[config.mk]
export PLATFORM = ihp-sg13g2
export DESIGN_NAME = instr_enc_loader
export DESIGN_NICKNAME = d
export VERILOG_FILES = /design/src/rtl/instr_enc_loader.sv
export SDC_FILE = /design/constraint.sdc
export NUM_CORES = 1
export LEC_CHECK = 0
export ABC_CLOCK_PERIOD_IN_PS = 1220
export BUFFER_PORTS_ARGS = -buffer_cell sg13g2_buf_2
export CAP_MARGIN = 20
export CORE_MARGIN = 24
export CORE_UTILIZATION = 37
export DETAILED_ROUTE_END_ITERATION = 12
export GPL_ROUTABILITY_DRIVEN = 0
export SLEW_MARGIN = 10
export SYNTH_ARGS = -nofsm -noshare
export SYNTH_HDL_FRONTEND = slang
export SYNTH_SLANG_ARGS = --single-unit
[constraint.sdc]
create_clock -name clk -period 1.22 [get_ports clk]
set_input_delay 0.244 -clock clk [delete_from_list [all_inputs] [get_ports clk]]
set_output_delay 0.244 -clock clk [all_outputs]
set_load 0.03 [all_outputs]
[src/rtl/instr_enc_loader.sv]
// RV32I field-to-word encoder that streams encoded instructions into instruction RAM.
// Optional macro INSTR_ENC_CHECK_EN enables immediate range/alignment checking (err_code 2).
module instr_enc_loader #(
    parameter int ADDR_W = 8
) (
    input  logic              clk,
    input  logic              rst_n,
    input  logic              start,
    input  logic [ADDR_W-1:0] base_addr,
    input  logic              in_valid,
    output logic              in_ready,
    input  logic [2:0]        in_fmt,
    input  logic [4:0]        in_rd,
    input  logic [4:0]        in_rs1,
    input  logic [4:0]        in_rs2,
    input  logic [2:0]        in_func3,
    input  logic [6:0]        in_func7,
    input  logic [31:0]       in_imm,
    input  logic              in_last,
    output logic              mem_we,
    output logic [ADDR_W+1:0] mem_addr,
    output logic [31:0]       mem_wdata,
    input  logic              mem_ready,
    output logic [ADDR_W:0]   count,
    output logic              done,
    output logic              err,
    output logic [1:0]        err_code
);

    typedef enum logic [1:0] {S_IDLE, S_RUN, S_DONE} state_e;
    typedef enum logic [1:0] {E_NONE, E_FMT, E_IMM, E_OVF} err_e;

    localparam logic [2:0] FMT_LOAD  = 3'd0;
    localparam logic [2:0] FMT_ALUI  = 3'd1;
    localparam logic [2:0] FMT_STORE = 3'd2;
    localparam logic [2:0] FMT_R     = 3'd3;
    localparam logic [2:0] FMT_B     = 3'd4;
    localparam logic [2:0] FMT_J     = 3'd5;

    localparam logic [6:0] OP_LOAD  = 7'b0000011;
    localparam logic [6:0] OP_ALUI  = 7'b0010011;
    localparam logic [6:0] OP_STORE = 7'b0100011;
    localparam logic [6:0] OP_R     = 7'b0110011;
    localparam logic [6:0] OP_B     = 7'b1100011;
    localparam logic [6:0] OP_J     = 7'b1101111;

    localparam logic [ADDR_W-1:0] PTR_MAX = '1;

    state_e            state, state_nx;
    err_e              err_q;
    logic [ADDR_W-1:0] ptr;
    logic              full;      // pointer has run past the last word
    logic              out_valid;
    logic              out_last;
    logic [31:0]       out_data;

    logic [31:0] enc;
    logic        illegal, imm_bad;
    logic        accept, complete, drop, load, restart, ovf_pending;

    // NOTE: every always_comb output gets a default first so no path leaves it unassigned (no latch).
    always_comb begin
        enc = '0;
        case (in_fmt)
            FMT_LOAD:  enc = {in_imm[11:0], in_rs1, in_func3, in_rd, OP_LOAD};
            FMT_ALUI:  enc = {in_imm[11:0], in_rs1, in_func3, in_rd, OP_ALUI};
            FMT_STORE: enc = {in_imm[11:5], in_rs2, in_rs1, in_func3, in_imm[4:0], OP_STORE};
            FMT_R:     enc = {in_func7, in_rs2, in_rs1, in_func3, in_rd, OP_R};
            FMT_B:     enc = {in_imm[12], in_imm[10:5], in_rs2, in_rs1, in_func3,
                              in_imm[4:1], in_imm[11], OP_B};
            FMT_J:     enc = {in_imm[20], in_imm[10:1], in_imm[11], in_imm[19:12], in_rd, OP_J};
            default:   enc = '0;
        endcase
    end

`ifdef INSTR_ENC_CHECK_EN
    // An immediate fits when all bits above the field's sign bit match the sign bit.
    always_comb begin
        imm_bad = 1'b0;
        case (in_fmt)
            FMT_LOAD, FMT_ALUI, FMT_STORE:
                imm_bad = (|in_imm[31:11]) && !(&in_imm[31:11]);
            FMT_B:
                imm_bad = ((|in_imm[31:12]) && !(&in_imm[31:12])) || in_imm[0];
            FMT_J:
                imm_bad = ((|in_imm[31:20]) && !(&in_imm[31:20])) || in_imm[0];
            default:
                imm_bad = 1'b0;
        endcase
    end
`else
    logic unused_imm_bits;
    assign unused_imm_bits = ^in_imm[31:21];
    assign imm_bad = 1'b0;
`endif

    assign illegal     = (in_fmt > FMT_J);
    assign ovf_pending = out_valid && (ptr == PTR_MAX);
    assign accept      = in_valid && in_ready;
    assign complete    = out_valid && mem_ready;
    assign drop        = accept && (full || illegal || imm_bad);
    assign load        = accept && !drop;
    assign restart     = start && (state != S_RUN);

    // NOTE: sequential state uses non-blocking assignments so every register samples pre-edge values.
    always_ff @(posedge clk or negedge rst_n) begin
        if (!rst_n) state <= S_IDLE;
        else        state <= state_nx;
    end

    always_comb begin
        state_nx = state;
        in_ready = 1'b0;
        done     = 1'b0;
        case (state)
            S_IDLE: begin
                if (start) state_nx = S_RUN;
            end
            S_RUN: begin
                in_ready = (!out_valid || mem_ready) && !ovf_pending && !(out_valid && out_last);
                if (accept && full)
                    state_nx = S_DONE;
                else if (complete && out_last)
                    state_nx = S_DONE;
                else if (drop && in_last && !(out_valid && !mem_ready))
                    state_nx = S_DONE;
            end
            S_DONE: begin
                done = 1'b1;
                if (start) state_nx = S_RUN;
            end
            default: state_nx = S_IDLE;
        endcase
    end

    always_ff @(posedge clk or negedge rst_n) begin
        if (!rst_n) begin
            ptr       <= '0;
            count     <= '0;
            full      <= 1'b0;
            out_valid <= 1'b0;
            out_last  <= 1'b0;
            out_data  <= '0;
            err       <= 1'b0;
            err_q     <= E_NONE;
        end else if (restart) begin
            ptr       <= base_addr;
            count     <= '0;
            full      <= 1'b0;
            out_valid <= 1'b0;
            out_last  <= 1'b0;
            err       <= 1'b0;
            err_q     <= E_NONE;
        end else begin
            if (complete) begin
                ptr       <= ptr + 1'b1;
                count     <= count + 1'b1;
                out_valid <= 1'b0;
                out_last  <= 1'b0;
                if (ptr == PTR_MAX) full <= 1'b1;
            end
            if (load) begin
                out_valid <= 1'b1;
                out_data  <= enc;
                out_last  <= in_last;
            end
            // A dropped final instruction hands the "last" role to the word still waiting.
            if (drop && in_last && out_valid && !mem_ready) out_last <= 1'b1;
            if (drop) begin
                err <= 1'b1;
                if (!err) begin
                    if (full)         err_q <= E_OVF;
                    else if (illegal) err_q <= E_FMT;
                    else              err_q <= E_IMM;
                end
            end
        end
    end

    assign mem_we    = out_valid;
    assign mem_addr  = {ptr, 2'b00};
    assign mem_wdata = out_data;
    assign err_code  = err_q;

endmodule

[ihp-sg13g2_excerpts/config.mk]
# Some lines of ihp-sg13g2/config.mk
# The design's config.mk overrides what is set with ?=.
export DONT_USE_CELLS += \
sg13g2_lgcp_1 \
sg13g2_sighold \
sg13g2_slgcp_1 \
sg13g2_dfrbp_2
export MIN_ROUTING_LAYER    ?= Metal2
export MAX_ROUTING_LAYER    ?= Metal5
[ihp-sg13g2_excerpts/tech.lef]
# Some lines of ihp-sg13g2/lef/sg13g2_tech.lef
LAYER Metal1
  TYPE ROUTING ;
  DIRECTION HORIZONTAL ;
  PITCH 0.42 ;
  WIDTH 0.16 ;
END Metal1
LAYER Metal2
  TYPE ROUTING ;
  DIRECTION VERTICAL ;
  PITCH 0.48 ;
  WIDTH 0.20 ;
END Metal2
LAYER Metal3
  TYPE ROUTING ;
  DIRECTION HORIZONTAL ;
  PITCH 0.42 ;
  WIDTH 0.20 ;
END Metal3
LAYER Metal4
  TYPE ROUTING ;
  DIRECTION VERTICAL ;
  PITCH 0.48 ;
  WIDTH 0.20 ;
END Metal4
LAYER Metal5
  TYPE ROUTING ;
  DIRECTION HORIZONTAL ;
  PITCH 0.42 ;
  WIDTH 0.20 ;
END Metal5
# Some lines of ihp-sg13g2/lef/sg13g2_stdcell.lef
SITE CoreSite
  CLASS CORE ;
  SIZE 0.48 BY 3.78 ;
END CoreSite
[ihp-sg13g2_excerpts/setRC.tcl]
# Some lines of ihp-sg13g2/setRC.tcl
# Resistance in kohm and capacitance in pF, per um of wire. Final timing uses extracted values instead.
set_layer_rc -layer Metal2 -resistance 2.53519E-03 -capacitance 1.69121E-04
set_layer_rc -layer Metal3 -resistance 1.54329E-03 -capacitance 1.82832E-04
set_layer_rc -layer Metal4 -resistance 6.31424E-04 -capacitance 1.66454E-04
set_layer_rc -layer Metal5 -resistance 6.84051E-04 -capacitance 8.57431E-05
set_wire_rc -signal -resistance 2.07259E-03 -capacitance 1.73072E-04
set_wire_rc -clock -resistance 2.48603E-03 -capacitance 1.44812E-04
[ihp-sg13g2_excerpts/cells.lib]
/* Excerpt of the cell library that the flow read, with its values unchanged. Cells: for some kinds
   of gate, the type with the most total area after synthesis of the first run. It also covers part
   of the worst setup path after synthesis of the first run. Delay tables are given for some arcs of
   that path. Where several tables fit an arc's edges, the slowest sets its delay; tables that set
   no delay on this path are left out. The other tables are samples, cut to their first index
   points. Other cells, attributes and tables are omitted. */
/* ihp-sg13g2/lib/sg13g2_stdcell_typ_1p20V_25C.lib */
library (sg13g2_stdcell_typ_1p20V_25C) {
  delay_model : table_lookup;
  capacitive_load_unit (1,pf);
  leakage_power_unit : "1pW";
  time_unit : "1ns";
  voltage_unit : "1V";
  input_threshold_pct_fall : 50;
  input_threshold_pct_rise : 50;
  nom_temperature : 25;
  nom_voltage : 1.2;
  output_threshold_pct_fall : 50;
  output_threshold_pct_rise : 50;
  slew_lower_threshold_pct_fall : 20;
  slew_lower_threshold_pct_rise : 20;
  slew_upper_threshold_pct_fall : 80;
  slew_upper_threshold_pct_rise : 80;
  operating_conditions (sg13g2_stdcell_typ_1p20V_25C) {
    process : 1;
    temperature : 25;
    voltage : 1.2;
  }
  power_lut_template (POWER_7x7ds1) {
    variable_1 : input_transition_time;
    variable_2 : total_output_net_capacitance;
  }
  lu_table_template (TIMING_DELAY_7x7ds1) {
    variable_1 : input_net_transition;
    variable_2 : total_output_net_capacitance;
  }
  power_lut_template (passive_POWER_7x1ds1) {
    variable_1 : input_transition_time;
  }
  cell (sg13g2_dfrbpq_1) {
    area : 48.9888;
    cell_leakage_power : 510.516;
    pin (Q) {
      direction : "output";
      function : "IQ";
    }
    pin (CLK) {
      direction : "input";
      capacitance : 0.00276968;
      internal_power () {
        rise_power (passive_POWER_7x1ds1) {
          index_1 ("0.0186, 0.0966, 0.174");
          values ( \
            "0.0110468, 0.0106605, 0.0106869" \
          );
        }
      }
    }
    pin (D) {
      direction : "input";
      capacitance : 0.00141962;
    }
    pin (RESET_B) {
      direction : "input";
      capacitance : 0.00508666;
    }
    ff (IQ,IQN) {
      clear : "RESET_B'";
      clocked_on : "CLK";
      next_state : "D";
    }
  }
  cell (sg13g2_mux2_1) {
    area : 18.144;
    cell_leakage_power : 246.339;
    pin (X) {
      direction : "output";
      function : "(!S*A0)+(S*A1)";
      timing () {
        related_pin : "S";
        timing_sense : negative_unate;
        timing_type : combinational;
        when : "(A0 * !A1)";
        cell_fall (TIMING_DELAY_7x7ds1) {
          index_1 ("0.0186, 0.0966, 0.174, 0.3294, 0.6408, 1.263, 2.5074");
          index_2 ("0.001, 0.0234, 0.039, 0.0648, 0.108, 0.18, 0.3");
          values ( \
            "0.138607, 0.204684, 0.240811, 0.299048, 0.395457, 0.555442, 0.821987", \
            "0.171992, 0.237997, 0.274246, 0.332492, 0.428918, 0.58914, 0.855724", \
            "0.193266, 0.259153, 0.295551, 0.353757, 0.450214, 0.610351, 0.876965", \
            "0.223782, 0.289763, 0.326061, 0.384371, 0.480781, 0.640974, 0.90745", \
            "0.268417, 0.334422, 0.370815, 0.429111, 0.525507, 0.685743, 0.952196", \
            "0.330238, 0.396961, 0.433315, 0.491585, 0.588106, 0.748273, 1.01484", \
            "0.412935, 0.481315, 0.517845, 0.576458, 0.672935, 0.833431, 1.0999" \
          );
        }
      }
      internal_power () {
        related_pin : "S";
        rise_power (POWER_7x7ds1) {
          index_1 ("0.0186, 0.0966");
          index_2 ("0.001, 0.0234");
          values ( \
            "0.00907677, 0.00945737", \
            "0.00898543, 0.00934673" \
          );
        }
      }
    }
    pin (A0) {
      direction : "input";
      capacitance : 0.00278055;
    }
    pin (A1) {
      direction : "input";
      capacitance : 0.00288461;
    }
    pin (S) {
      direction : "input";
      capacitance : 0.00505031;
    }
  }
  cell (sg13g2_o21ai_1) {
    area : 9.072;
    cell_leakage_power : 126.64;
    pin (Y) {
      direction : "output";
      function : "!((A1+A2)*B1)";
      timing () {
        related_pin : "A1";
        timing_sense : negative_unate;
        timing_type : combinational;
        cell_rise (TIMING_DELAY_7x7ds1) {
          index_1 ("0.0186, 0.0966, 0.174, 0.3294, 0.6408, 1.263, 2.5074");
          index_2 ("0.001, 0.0234, 0.039, 0.0648, 0.108, 0.18, 0.3");
          values ( \
            "0.0668415, 0.223627, 0.330984, 0.508018, 0.804765, 1.29807, 2.12143", \
            "0.0953483, 0.256032, 0.363672, 0.540956, 0.837477, 1.33134, 2.15476", \
            "0.113884, 0.283765, 0.391799, 0.569293, 0.86581, 1.36012, 2.18272", \
            "0.14018, 0.334521, 0.447091, 0.626565, 0.923634, 1.41808, 2.24234", \
            "0.177062, 0.419033, 0.545726, 0.737104, 1.04045, 1.5361, 2.35958", \
            "0.230108, 0.545586, 0.69841, 0.92049, 1.25197, 1.76604, 2.59242", \
            "0.311662, 0.729801, 0.929623, 1.20332, 1.59581, 2.17108, 3.04503" \
          );
        }
      }
    }
    pin (A1) {
      direction : "input";
      capacitance : 0.00337155;
    }
    pin (A2) {
      direction : "input";
      capacitance : 0.0033406;
    }
    pin (B1) {
      direction : "input";
      capacitance : 0.00320963;
    }
  }
}
Word-level counts from Yosys, hierarchy flattened
Index checks and enable logic that the tools add are counted.
- bitwise operators: 1
- muxes and demuxes: 28
- eq/ne operators: 12
- magnitude comparators: 1
- reduce and logical (&&, ||, !) cells: 36
- add/subtract/negate cells: 2
- operator list (kind ; count):
    $pmux W32 S6 ; 1
    $mux W2 ; 9
    $mux W9 ; 2
    $logic_and A1 B1 Y1 ; 16
    $mux W8 ; 2
    $mux W1 ; 13
    $add A9 B1 Y9 const B ; 1
    $add A8 B1 Y8 const B ; 1
    $eq A8 B8 Y1 const B ; 1
    $reduce_and A2 Y1 ; 4
    $eq A3 B2 Y1 const B ; 2
    $eq A3 B3 Y1 const B ; 2
    $logic_not A1 Y1 ; 6
    $ne A2 B1 Y1 const B ; 3
    $reduce_bool A2 Y1 ; 3
    $ne A4 B4 Y1 const B ; 1
    $pmux W2 S2 ; 1
    $reduce_bool A4 Y1 ; 1
    $eq A3 B1 Y1 const B ; 1
    $gt A3 B3 Y1 const B ; 1
    $logic_not A3 Y1 ; 1
    $reduce_bool A3 Y1 ; 1
    $eq A2 B1 Y1 const B ; 1
    $eq A2 B2 Y1 const B ; 1
    other kinds (4) ; 5
- register bits: 57
- word-level logic and storage cells: 89
- input bits: 74
- output and inout bits: 57

Longest topological paths before layout
Gate-level depths: netlist of the first run.
- word-level depth: 14
- gate-level depth with buffers: 7
- gate-level depth less buffers: 5

Worst setup path before layout of the first run
OpenSTA, ideal clock, no wires.
- path kind: register to register
- start: register ptr[3]
- end: register out_data[11] (netlist: mem_wdata[11])
- stages on the path, launching flop included: 7
- period minus slack after synthesis: 1.259 ns
- arrival time: 1.137 ns
- path buffers: 1
- required time: 1.098 ns
- setup slack: -0.039 ns
- cell sequence: dfrbpq_1 > nand4_1 > o21ai_1 > a21oi_2 > nand2_2 > buf_8 > mux2_1
- longest elaborated chain between the ends: 11
- ends and longest elaborated chain (item ; line ; text):
    from (decl) ; 51 ; logic [ADDR_W-1:0] ptr;
    from (signal assigned) ; 147 ; ptr <= base_addr;
    from (signal assigned) ; 156 ; ptr <= ptr + 1'b1;
    $eq A8 B8 Y1 * ; 98 ; assign ovf_pending = out_valid && (ptr == PTR_MAX);
    $logic_and A1 B1 Y1 * ; 98 ;
    $logic_not A1 Y1 * ; 120 ; in_ready = (!out_valid || mem_ready) && !ovf_pending && !(out_valid && out_last);
    $logic_and A1 B1 Y1 * (2 in series) ; 120 ;
    $mux W1 * ; 115 ; case (state)
    $logic_and A1 B1 Y1 * ; 99 ; assign accept = in_valid && in_ready;
    $logic_and A1 B1 Y1 ; 101 ; assign drop = accept && (full || illegal || imm_bad);
    $logic_not A1 Y1 ; 102 ; assign load = accept && !drop;
    $logic_and A1 B1 Y1 * ; 102 ;
    $reduce_and A2 Y1 (no line) * ; - ;
    to (signal assigned) ; 164 ; out_data <= enc;
    to (decl) ; 55 ; logic [31:0] out_data;
Mark *: on every way between the ends. The rest lies on a longest branch, timed or not.
A chain may end at the register's enable or synchronous reset.

Worst setup path after layout of the first run
- start: register ptr[5]
- end: output in_ready
- longest elaborated chain between the ends: 6
- ends and longest elaborated chain (item ; line ; text):
    $eq A8 B8 Y1 ; 98 ;
    $logic_and A1 B1 Y1 ; 98 ;
    $logic_not A1 Y1 ; 120 ;
    $logic_and A1 B1 Y1 (2 in series) ; 120 ;
    $mux W1 ; 115 ;
    to (decl) ; 11 ; output logic in_ready,
Every way passes these cells.

Use of the excerpt's cells after synthesis of the first run
- cells by type (library cell ; count ; area (um^2)):
    dfrbpq_1 ; 55 ; 2694.4
    mux2_1 ; 29 ; 526.2
    o21ai_1 ; 40 ; 362.9
    other types (25) ; 190 ; 1748.3
    total ; 314 ; 5331.8

Cell delays on the worst setup path before layout of the first run
OpenSTA, ideal clock, no wires.
- path kind: register to register
- launch clock arrival: 0.0000 ns
- arc by arc (library cell ; pins ; edges ; input slew (ns) ; fanout ; output load (pF) ; cell delay (ns) ; arrival at the output (ns)):
    dfrbpq_1 ; CLK to Q ; rise to rise ; 0.0000 ; 5 ; 0.0446 ; 0.2714 ; 0.2714
    nand4_1 ; B to Y ; rise to fall ; 0.1881 ; 2 ; 0.0064 ; 0.1654 ; 0.4368
    o21ai_1 ; A1 to Y ; fall to rise ; 0.1246 ; 3 ; 0.0124 ; 0.1853 ; 0.6220
    a21oi_2 ; A2 to Y ; rise to fall ; 0.1624 ; 8 ; 0.0256 ; 0.1478 ; 0.7698
    nand2_2 ; A to Y ; fall to rise ; 0.1241 ; 4 ; 0.0312 ; 0.1076 ; 0.8774
    buf_8 ; A to X ; rise to rise ; 0.0892 ; 10 ; 0.0510 ; 0.1099 ; 0.9873
    mux2_1 ; S to X ; rise to fall ; 0.0413 ; 1 ; 0.0014 ; 0.1496 ; 1.1369
- arrival time: 1.1369 ns
- required time: 1.0976 ns
- setup slack: -0.0393 ns

==> run summary, run 1 <==
CP Launch Type -> flip-flop
diode count -> 0
Clock Path Buffers -> 2
hold path startpoint -> base_addr[3]
maximum level of the CTS H-tree -> 3
post-synth top area cell -> dfrbpq_1
Wirelength per Cell -> 26.6 µm
Syn-to-layout area delta -> 31.9%
final setup vio count -> 29
layout net count -> 560
drt total wl -> 13100 µm
RSZ-0062 raised after global routing -> yes
Critical Path RT -> 0.98 ns
Post-synth top cells -> dfrbpq_1, o21ai_1, nand2_1
Metal3 WL -> 5930 µm
Total Power -> 6890 µW
pre-CTS setup slack -> -0.0310 ns
port bufs -> 117
Synth top area share -> 0.505
Leak -> 0.475 µW
initial antenna violation count -> 0
period utilization -> 1.07
WHS Endpoint -> ptr[3]
share of layout cells above drive strength 1 -> 0.310
register-to-register path setup slack -> -0.07 ns
number of global-route vias before repair -> 2854
clock share of power -> 0.107
reg2reg end -> mem_wdata[10]
first-pass detailed-route iteration total -> 4
logic gate share of total power -> 0.364
final slew viol count -> 0
starting density of the core -> 0.379
clock skew -> 0.00473 ns
Sink Count -> 55
depth of the worst register-to-register path -> 8
outcome -> finished, violations left
die width -> 168 µm
hold path cells -> 3
die area -> 28200 µm²
Reg-to-Reg Start -> ptr[5]
CTS Hold Bufs -> 0
Int Pwr -> 4830 µW
largest net degree at the start of global routing -> 9
1st-iter DRT viols -> 92
max frequency -> 768 MHz
routed length on Metal2 -> 6940 µm
site row count -> 31
Congestion Overflow GR -> 0
Hold WC Path Type -> primary input to flip-flop
Synth Flop Type -> dfrbpq_1
chip height -> 168 µm
vias -> 2622
n_taps -> 0
MaxCap Viol Count -> 0
worst setup margin -> -0.0814 ns
max-fanout violation count -> 0
Final Hold Violating Endpoints -> 0
Antenna Violating Nets Remaining -> 0
Critical Path AT -> 1.06 ns
Distinct cells, synth -> 28
total CTS buffers -> 9
Sw Share -> 0.298
Metal4 WL -> 189 µm
violated checks -> setup timing
VDD IR max -> 14800 µV
crit end category -> output port
Post-Syn Area per Cell -> 17.0 µm²
Crit Path Max Fanout -> 3
Total GRT Usage -> 0.0612
Slew headroom -> 0.914
core area -> 14100 µm²
Synth Register Bits -> 55
top cells by area, synth -> dfrbpq_1, mux2_1, o21ai_1
sequential area share after synthesis -> 0.505
cell total after placement -> 461
crit path time final -> 1.30 ns
# IOs -> 131
cell count after synthesis -> 314
Yosys warnings -> 1
Slew @ Worst Pin -> 0.215 ns
Psw -> 2050 µW
top-count cell post-synth -> dfrbpq_1
CTS tree -> done
Flop pwr share -> 0.529
detail-routed via count per cell -> 5.34
Remaining DRCs -> 0
Fillers -> 856
cell chosen for the clock root -> buf_4
first-pass GRT wire length -> 19400 µm
P per Cell Area -> 979 nW/µm²
Clk Latency, worst-skew pair -> 0.23 ns
Synth Cell Area -> 5330 µm²
fin cells -> 491
DP Wirelength -> 10700 µm
Clock transition at path regs -> 0.05 ns
Setup CP Type -> flip-flop to output port
==> what timing repair did <==
item | CTS | global route
endpoints found under the setup margin | 21 | 36
gates resized for setup | 11 | 8
setup buffers | 11 | 6
pin swaps | 6 | 8
==> metal layers <==
| metal | up-vias | track usage | part of all wire |
|---|---|---|---|
| Metal4 | 0 | 0 | 0.014 |
| Metal3 | 28 | 0.101 | 0.45 |
| Metal5 | - | 0 | 0 |
| Metal1 | 1464 | - | - |
| Metal2 | 1130 | 0.149 | 0.53 |
==> per-stage QoR <==
stage | cell area [µm²] | hold WS, ns | TNS [ns] | utilization
global placement | 6630 | 0.274 | 0 | 0.472
CTS | 6960 | 0.148 | -0.161 | 0.495
finish | 7030 | 0.165 | -1.55 | 0.500
detailed placement | 6630 | 0.278 | -0.414 | 0.472
floorplan | 5350 | 0.307 | 0 | -
global route | 7030 | 0.131 | -5.19 | 0.500
==> registers in the layout, summed over array words and instances (netlist names) <==
signal and count:
out_last 1, ptr 8, mem_we 1, err 1
err_code 2, count 9, state 2, mem_wdata 30
full 1
==> layout make-up <==
class,count,area (µm²),area share
flip-flops and latches,55,2710,0.385
multi-input cells,223,2370,0.336
repair buffers,181,1690,0.241
clock buffers,15,174,0.0248
inverters,14,76.2,0.0108
tie cells,2,14.5,0.00206
clock inverters,1,5.44,0.000774
==> worst max-delay path by stage <==
| stage | slack, ns | from | endpoint |
|---|---|---|---|
| 6_report | -0.08 | ptr[5] | in_ready |
| 5_1_grt | -0.19 | ptr[5] | in_ready |
| 4_1_cts | -0.05 | ptr[4] | in_ready |
| 3_5_place_dp | -0.03 | ptr[5] | mem_wdata[20] |
| 3_3_place_gp | 0.01 | ptr[5] | mem_wdata[19] |
| 2_1_floorplan | 0.01 | ptr[2] | mem_wdata[11] |
==> power groups by stage <==
stage | clock network (µW) | registers (µW) | logic, µW
5_1_grt | 824 | 3690 | 2710
6_report | 734 | 3640 | 2510
3_3_place_gp | 0 | 3680 | 2350
3_5_place_dp | 0 | 3680 | 2380
2_1_floorplan | 0 | 4230 | 897
4_1_cts | 765 | 3650 | 2480
==> logic make-up after synthesis <==
| kind of cell | after synthesis | synth area share |
|---|---|---|
| and+or+nand+nor | 98 | 0.149 |
| AOI/OAI and AO/OA | 78 | 0.142 |
| DFF | 55 | 0.505 |
| buffers and inverters | 35 | 0.0538 |
| muxes | 30 | 0.102 |
| xor gates and xnor gates | 17 | 0.0463 |
| other | 1 | 0.00136 |
==> cells in the final DEF (no fill, tap or decap), drive strengths merged, types with 8 or more instances in the layout <==
| cell type | netlist | routed |
|---|---|---|
| mux2 | 30 | 30 |
| nand3 | 9 | 9 |
| xnor2 | 8 | 8 |
| a22oi | 20 | 20 |
| xor2 | 9 | 9 |
| nor2 | 21 | 21 |
| inv | 14 | 15 |
| a21oi | 16 | 16 |
| nand2 | 40 | 40 |
| o21ai | 40 | 40 |
| dfrbpq | 55 | 55 |
| buf | 21 | 196 |
| nand2b | 8 | 8 |
==> critical path, cell delays in order (launching register included) <==
cell and delay [ns]:
dfrbpq_2 0.20, nand4_1 0.15, buf_1 0.10, o21ai_1 0.11, buf_2 0.11, a21oi_2 0.06, buf_8 0.09
Power figures use the tool's default switching activity.
==> inputs of run 2 (changes only) <==
REMOVE_ABC_BUFFERS = 1   (was default)
==> run summary, run 2 (same netlist as run 1, synthesis figures left out) <==
share of layout cells above drive strength 1 -> 0.308
drt total wl -> 13100 µm
Critical Path AT -> 1.04 ns
P per Cell Area -> 982 nW/µm²
Clk Latency, worst-skew pair -> 0.23 ns
Remaining DRCs -> 0
Slew @ Worst Pin -> 0.217 ns
# IOs -> 131
violated checks -> setup timing
crit end category -> output port
worst setup margin -> -0.0640 ns
Clock transition at path regs -> 0.05 ns
first-pass detailed-route iteration total -> 4
vias -> 2689
commonest non-fill, non-tap cell in the layout -> buf_2
Critical Path RT -> 0.98 ns
commonest cells after routing, fill and taps aside -> buf_2, dfrbpq_1, buf_1, o21ai_1, nand2_1
die width -> 168 µm
period utilization -> 1.05
n_taps -> 0
cell chosen for the clock root -> buf_4
initial antenna violation count -> 0
Total Power -> 6880 µW
hold path startpoint -> base_addr[5]
Congestion Overflow GR -> 0
largest net degree at the start of global routing -> 9
max incr delay on CP -> 0.19 ns
Leak -> 0.481 µW
cell area after layout -> 7010 µm²
RSZ-0062 raised after global routing -> yes
chip height -> 168 µm
outcome -> finished, violations left
die area -> 28200 µm²
Clock Path Buffers -> 2
WP buf/inv -> 2
DP Wirelength -> 10800 µm
port bufs -> 117
site row count -> 31
max frequency -> 779 MHz
pre-CTS setup slack -> 0.0274 ns
register-to-register path setup slack -> -0.03 ns
VDD IR max -> 14400 µV
max-fanout violation count -> 0
Crit Path Max Fanout -> 2
sequence of cells on the critical path -> nand4_1 > o21ai_1 > buf_2 > a21oi_2 > buf_8
Sink Count -> 55
Fillers -> 839
final slew viol count -> 0
number of global-route vias before repair -> 2966
Hold WC Path Type -> primary input to flip-flop
Crit-path slowest cell -> dfrbpq_1
1st-iter DRT viols -> 96
Setup CP Type -> flip-flop to output port
crit-path leading delay family -> compound AO/OA/AOI/OAI gates
final setup vio count -> 28
diode count -> 0
detail-routed via count per cell -> 5.57
Wirelength per Cell -> 27.0 µm
Total GRT Usage -> 0.0619
Slew headroom -> 0.913
clock skew -> 0.00380 ns
placed inst area -> 6660 µm²
CTS tree -> done
core area -> 14100 µm²
max reg flops -> 30
starting density of the core -> 0.379
Reg-to-Reg Start -> ptr[5]
Final Hold Violating Endpoints -> 0
setup TNS -> -0.500 ns
CP Launch Type -> flip-flop
layout net count -> 558
worst hold slack -> 0.171 ns
first-pass GRT wire length -> 19500 µm
MaxCap Viol Count -> 0
crit path time final -> 1.28 ns
Syn-to-layout area delta -> 31.4%
total CTS buffers -> 9
maximum level of the CTS H-tree -> 3
critical path launch point -> ptr[5]
Antenna Violating Nets Remaining -> 0
## run 2: cell count changes in the layout (fill, tap and decap cells not counted), moves of 4 or more
cell	delta
buf_8	-7
buf_16	+4
dfrbpq_1	+5
dfrbpq_2	-5
buf_1	-13
buf_2	+8
## run 2: path summary, 6_finish.rpt
kind	to	depth (start not counted)
worst max-delay path	in_ready	5
worst min-delay path	ptr[5]	3
worst max register to register	mem_wdata[10]	8
worst min register to register	err_code[0]	2
max in group asynchronous	mem_wdata[27]	3
min in group asynchronous	count[3]	1
## run 2: metal layers
layer   up-vias  wire (µm)  track usage
Metal4        0        144            0
Metal1     1458          -            -
Metal2     1204       6710        0.146
Metal5        -          0            0
Metal3       27       6210        0.106
## run 2: tightest hold or removal path, delay by kind of cell
family | cells | cell delay (ns)
buf+inv | 1 | 0.06
compound gates | 1 | 0.04
simple gates | 1 | 0.03
## run 2: timing repair
| action | 4_1_cts | 5_1_grt |
|---|---|---|
| pin swaps | 2 | 4 |
| resized for setup | 1 | 12 |
| setup buffers | 3 | 6 |
| hold buffers | 0 | 0 |
| endpoints found under the setup margin | 1 | 30 |
## run 2: metrics by stage
step                      cells   util
final                       483  0.498
after global routing        483  0.498
after CTS                   477  0.486
after detailed placement    464  0.474
after global placement      464  0.474
after floorplan             294      -
## run 2: cell type report
type                       count  area (µm²)  area share
tie                            2        14.5     0.00207
sequential                    55        2700       0.385
clock buffer                   9         131      0.0186
multi-input combinational    223        2350       0.336
inverter                      14        76.2      0.0109
clock inverter                 1        5.44    0.000777
timing repair buffer         179        1730       0.247
## run 2: power breakdown
part / internal [µW] / switching, µW / total [µW]
combinational: 1190 / 1440 / 2630
clock: 275 / 377 / 653
sequential: 3360 / 242 / 3600
total: 4820 / 2060 / 6880
==> inputs of run 3 (changes only) <==
CORE_UTILIZATION = 50   (was 37)
PLACE_DENSITY = 0.82   (was default)
==> run summary, run 3 (same netlist as run 1, synthesis figures left out) <==
port bufs -> 117
RSZ-0062 raised after global routing -> yes
vias -> 2713
critical path launch point -> ptr[2]
Congestion Overflow GR -> 0
Int Pwr -> 4830 µW
Syn-to-layout area delta -> 32.1%
MaxCap Viol Count -> 0
core area -> 10100 µm²
WHS Endpoint -> ptr[1]
commonest cells after routing, fill and taps aside -> buf_2, dfrbpq_1, buf_1, o21ai_1, nand2_1
Setup CP Type -> flip-flop to output port
Leak -> 0.241 µW
starting density of the core -> 0.526
Critical Path RT -> 0.98 ns
register-to-register path setup slack -> 0.02 ns
Crit-path slowest cell -> dfrbpq_2
share of layout cells above drive strength 1 -> 0.317
cell chosen for the clock root -> buf_4
Sink Count -> 55
Critical Path AT -> 1.00 ns
Flop pwr share -> 0.525
Final Hold Violating Endpoints -> 0
layout net count -> 558
total CTS buffers -> 9
largest net degree at the start of global routing -> 9
die area -> 22900 µm²
initial antenna violation count -> 0
Wirelength per Cell -> 26.2 µm
# IOs -> 131
outcome -> finished, violations left
period utilization -> 1.02
clock share of power -> 0.093
Clk Latency, worst-skew pair -> 0.23 ns
VDD IR max -> 9470 µV
site row count -> 26
detail-routed via count per cell -> 5.62
number of global-route vias before repair -> 2851
Crit Path Max Fanout -> 2
n_taps -> 0
hold path cells -> 3
max incr delay on CP -> 0.19 ns
commonest non-fill, non-tap cell in the layout -> buf_2
Clock Path Buffers -> 2
CTS Hold Bufs -> 0
chip height -> 151 µm
P per Cell Area -> 974 nW/µm²
Psw -> 2030 µW
setup TNS -> -0.0237 ns
max frequency -> 804 MHz
Total GRT Usage -> 0.0739
max-fanout violation count -> 0
worst setup margin -> -0.0237 ns
Remaining DRCs -> 0
CTS tree -> done
CP Launch Type -> flip-flop
Antenna Violating Nets Remaining -> 0
maximum level of the CTS H-tree -> 3
pre-CTS setup slack -> -0.0132 ns
Hold WC Path Type -> primary input to flip-flop
hold path startpoint -> base_addr[1]
sequence of cells on the critical path -> nand4_1 > o21ai_1 > buf_2 > a21oi_2 > buf_4
Slew @ Worst Pin -> 0.336 ns
clock skew -> 0.00621 ns
Sw Share -> 0.296
first-pass GRT wire length -> 19300 µm
drt total wl -> 12700 µm
crit path time final -> 1.24 ns
violated checks -> setup timing
reg2reg end -> mem_wdata[10]
crit end category -> output port
logic gate share of total power -> 0.382
Reg-to-Reg Start -> ptr[2]
depth of the worst register-to-register path -> 8
final slew viol count -> 0
diode count -> 0
max reg flops -> 30
first-pass detailed-route iteration total -> 4
DP Wirelength -> 10500 µm
Slew headroom -> 0.866
Clock transition at path regs -> 0.05 ns
crit-path leading delay family -> buffers and inverters
die width -> 151 µm
WP buf/inv -> 2
final setup vio count -> 1
1st-iter DRT viols -> 197
==> run 3: cell types whose count changed in the layout (fill, tap and decap cells not counted) <==
| cell | before | now |
|---|---|---|
| buf_8 | 3 | 4 |
| buf_2 | 127 | 126 |
| dfrbpq_1 | 54 | 53 |
| dfrbpq_2 | 1 | 2 |
| buf_1 | 45 | 42 |
| buf_4 | 9 | 12 |
==> run 3: final cells by class <==
class / count / area [µm²]
fill: 492 / 3100
timing repair buffer: 179 / 1770
multi-input combinational: 223 / 2350
tie: 2 / 14.5
inverter: 14 / 76.2
clock inverter: 1 / 5.44
clock buffer: 9 / 131
sequential: 55 / 2700
==> run 3: power by group through the flow <==
stage | registers [µW] | clock network [µW] | logic, µW
4_1_cts | 3600 | 659 | 2460
5_1_grt | 3660 | 721 | 2830
6_report | 3600 | 640 | 2620
2_1_floorplan | 4220 | 0 | 791
3_5_place_dp | 3630 | 0 | 2420
3_3_place_gp | 3620 | 0 | 2370
==> run 3: worst max path at each step <==
stage                     to  slack [ns]  depth (start not counted)
2_1_floorplan  mem_wdata[10]       -0.21                          5
3_3_place_gp   mem_wdata[10]        0.01                          7
3_5_place_dp   mem_wdata[10]       -0.01                          6
4_1_cts             in_ready       -0.04                          5
5_1_grt             in_ready       -0.13                          5
6_report            in_ready       -0.02                          5
==> run 3: per-layer routing <==
| layer | GRT usage | wire length (µm) | vias up |
|---|---|---|---|
| Metal4 | 0.00446 | 451 | 4 |
| Metal5 | 0 | 8 | - |
| Metal2 | 0.163 | 5900 | 1180 |
| Metal3 | 0.132 | 6310 | 71 |
| Metal1 | - | - | 1458 |
==> run 3: timing repair <==
item,4_1_cts,5_1_grt
pin swaps,2,3
setup buffers,3,7
gates resized for setup,8,15
endpoints found under the setup margin,13,34
endpoints found under the hold margin,0,0
==> run 3: per-stage QoR <==
stage                      util  instance area, µm²  std cells  hold WS (ns)  power, µW
after floorplan               -                5130        294         0.307       5020
after global placement    0.653                6620        464         0.273       5990
after detailed placement  0.653                6620        464         0.279       6040
after CTS                 0.672                6810        477         0.158       6730
after global routing      0.695                7050        483         0.156       7210
final                     0.695                7050        483         0.166       6860
==> run 3: worst reg2reg max path, stage by stage, from the launching register on <==
cell and delay (ns):
dfrbpq_2 0.19, nand4_1 0.15, o21ai_1 0.15, buf_1 0.11, a21oi_2 0.07, nand2_2 0.07, buf_8 0.10, buf_16 0.08
mux2_2 0.17
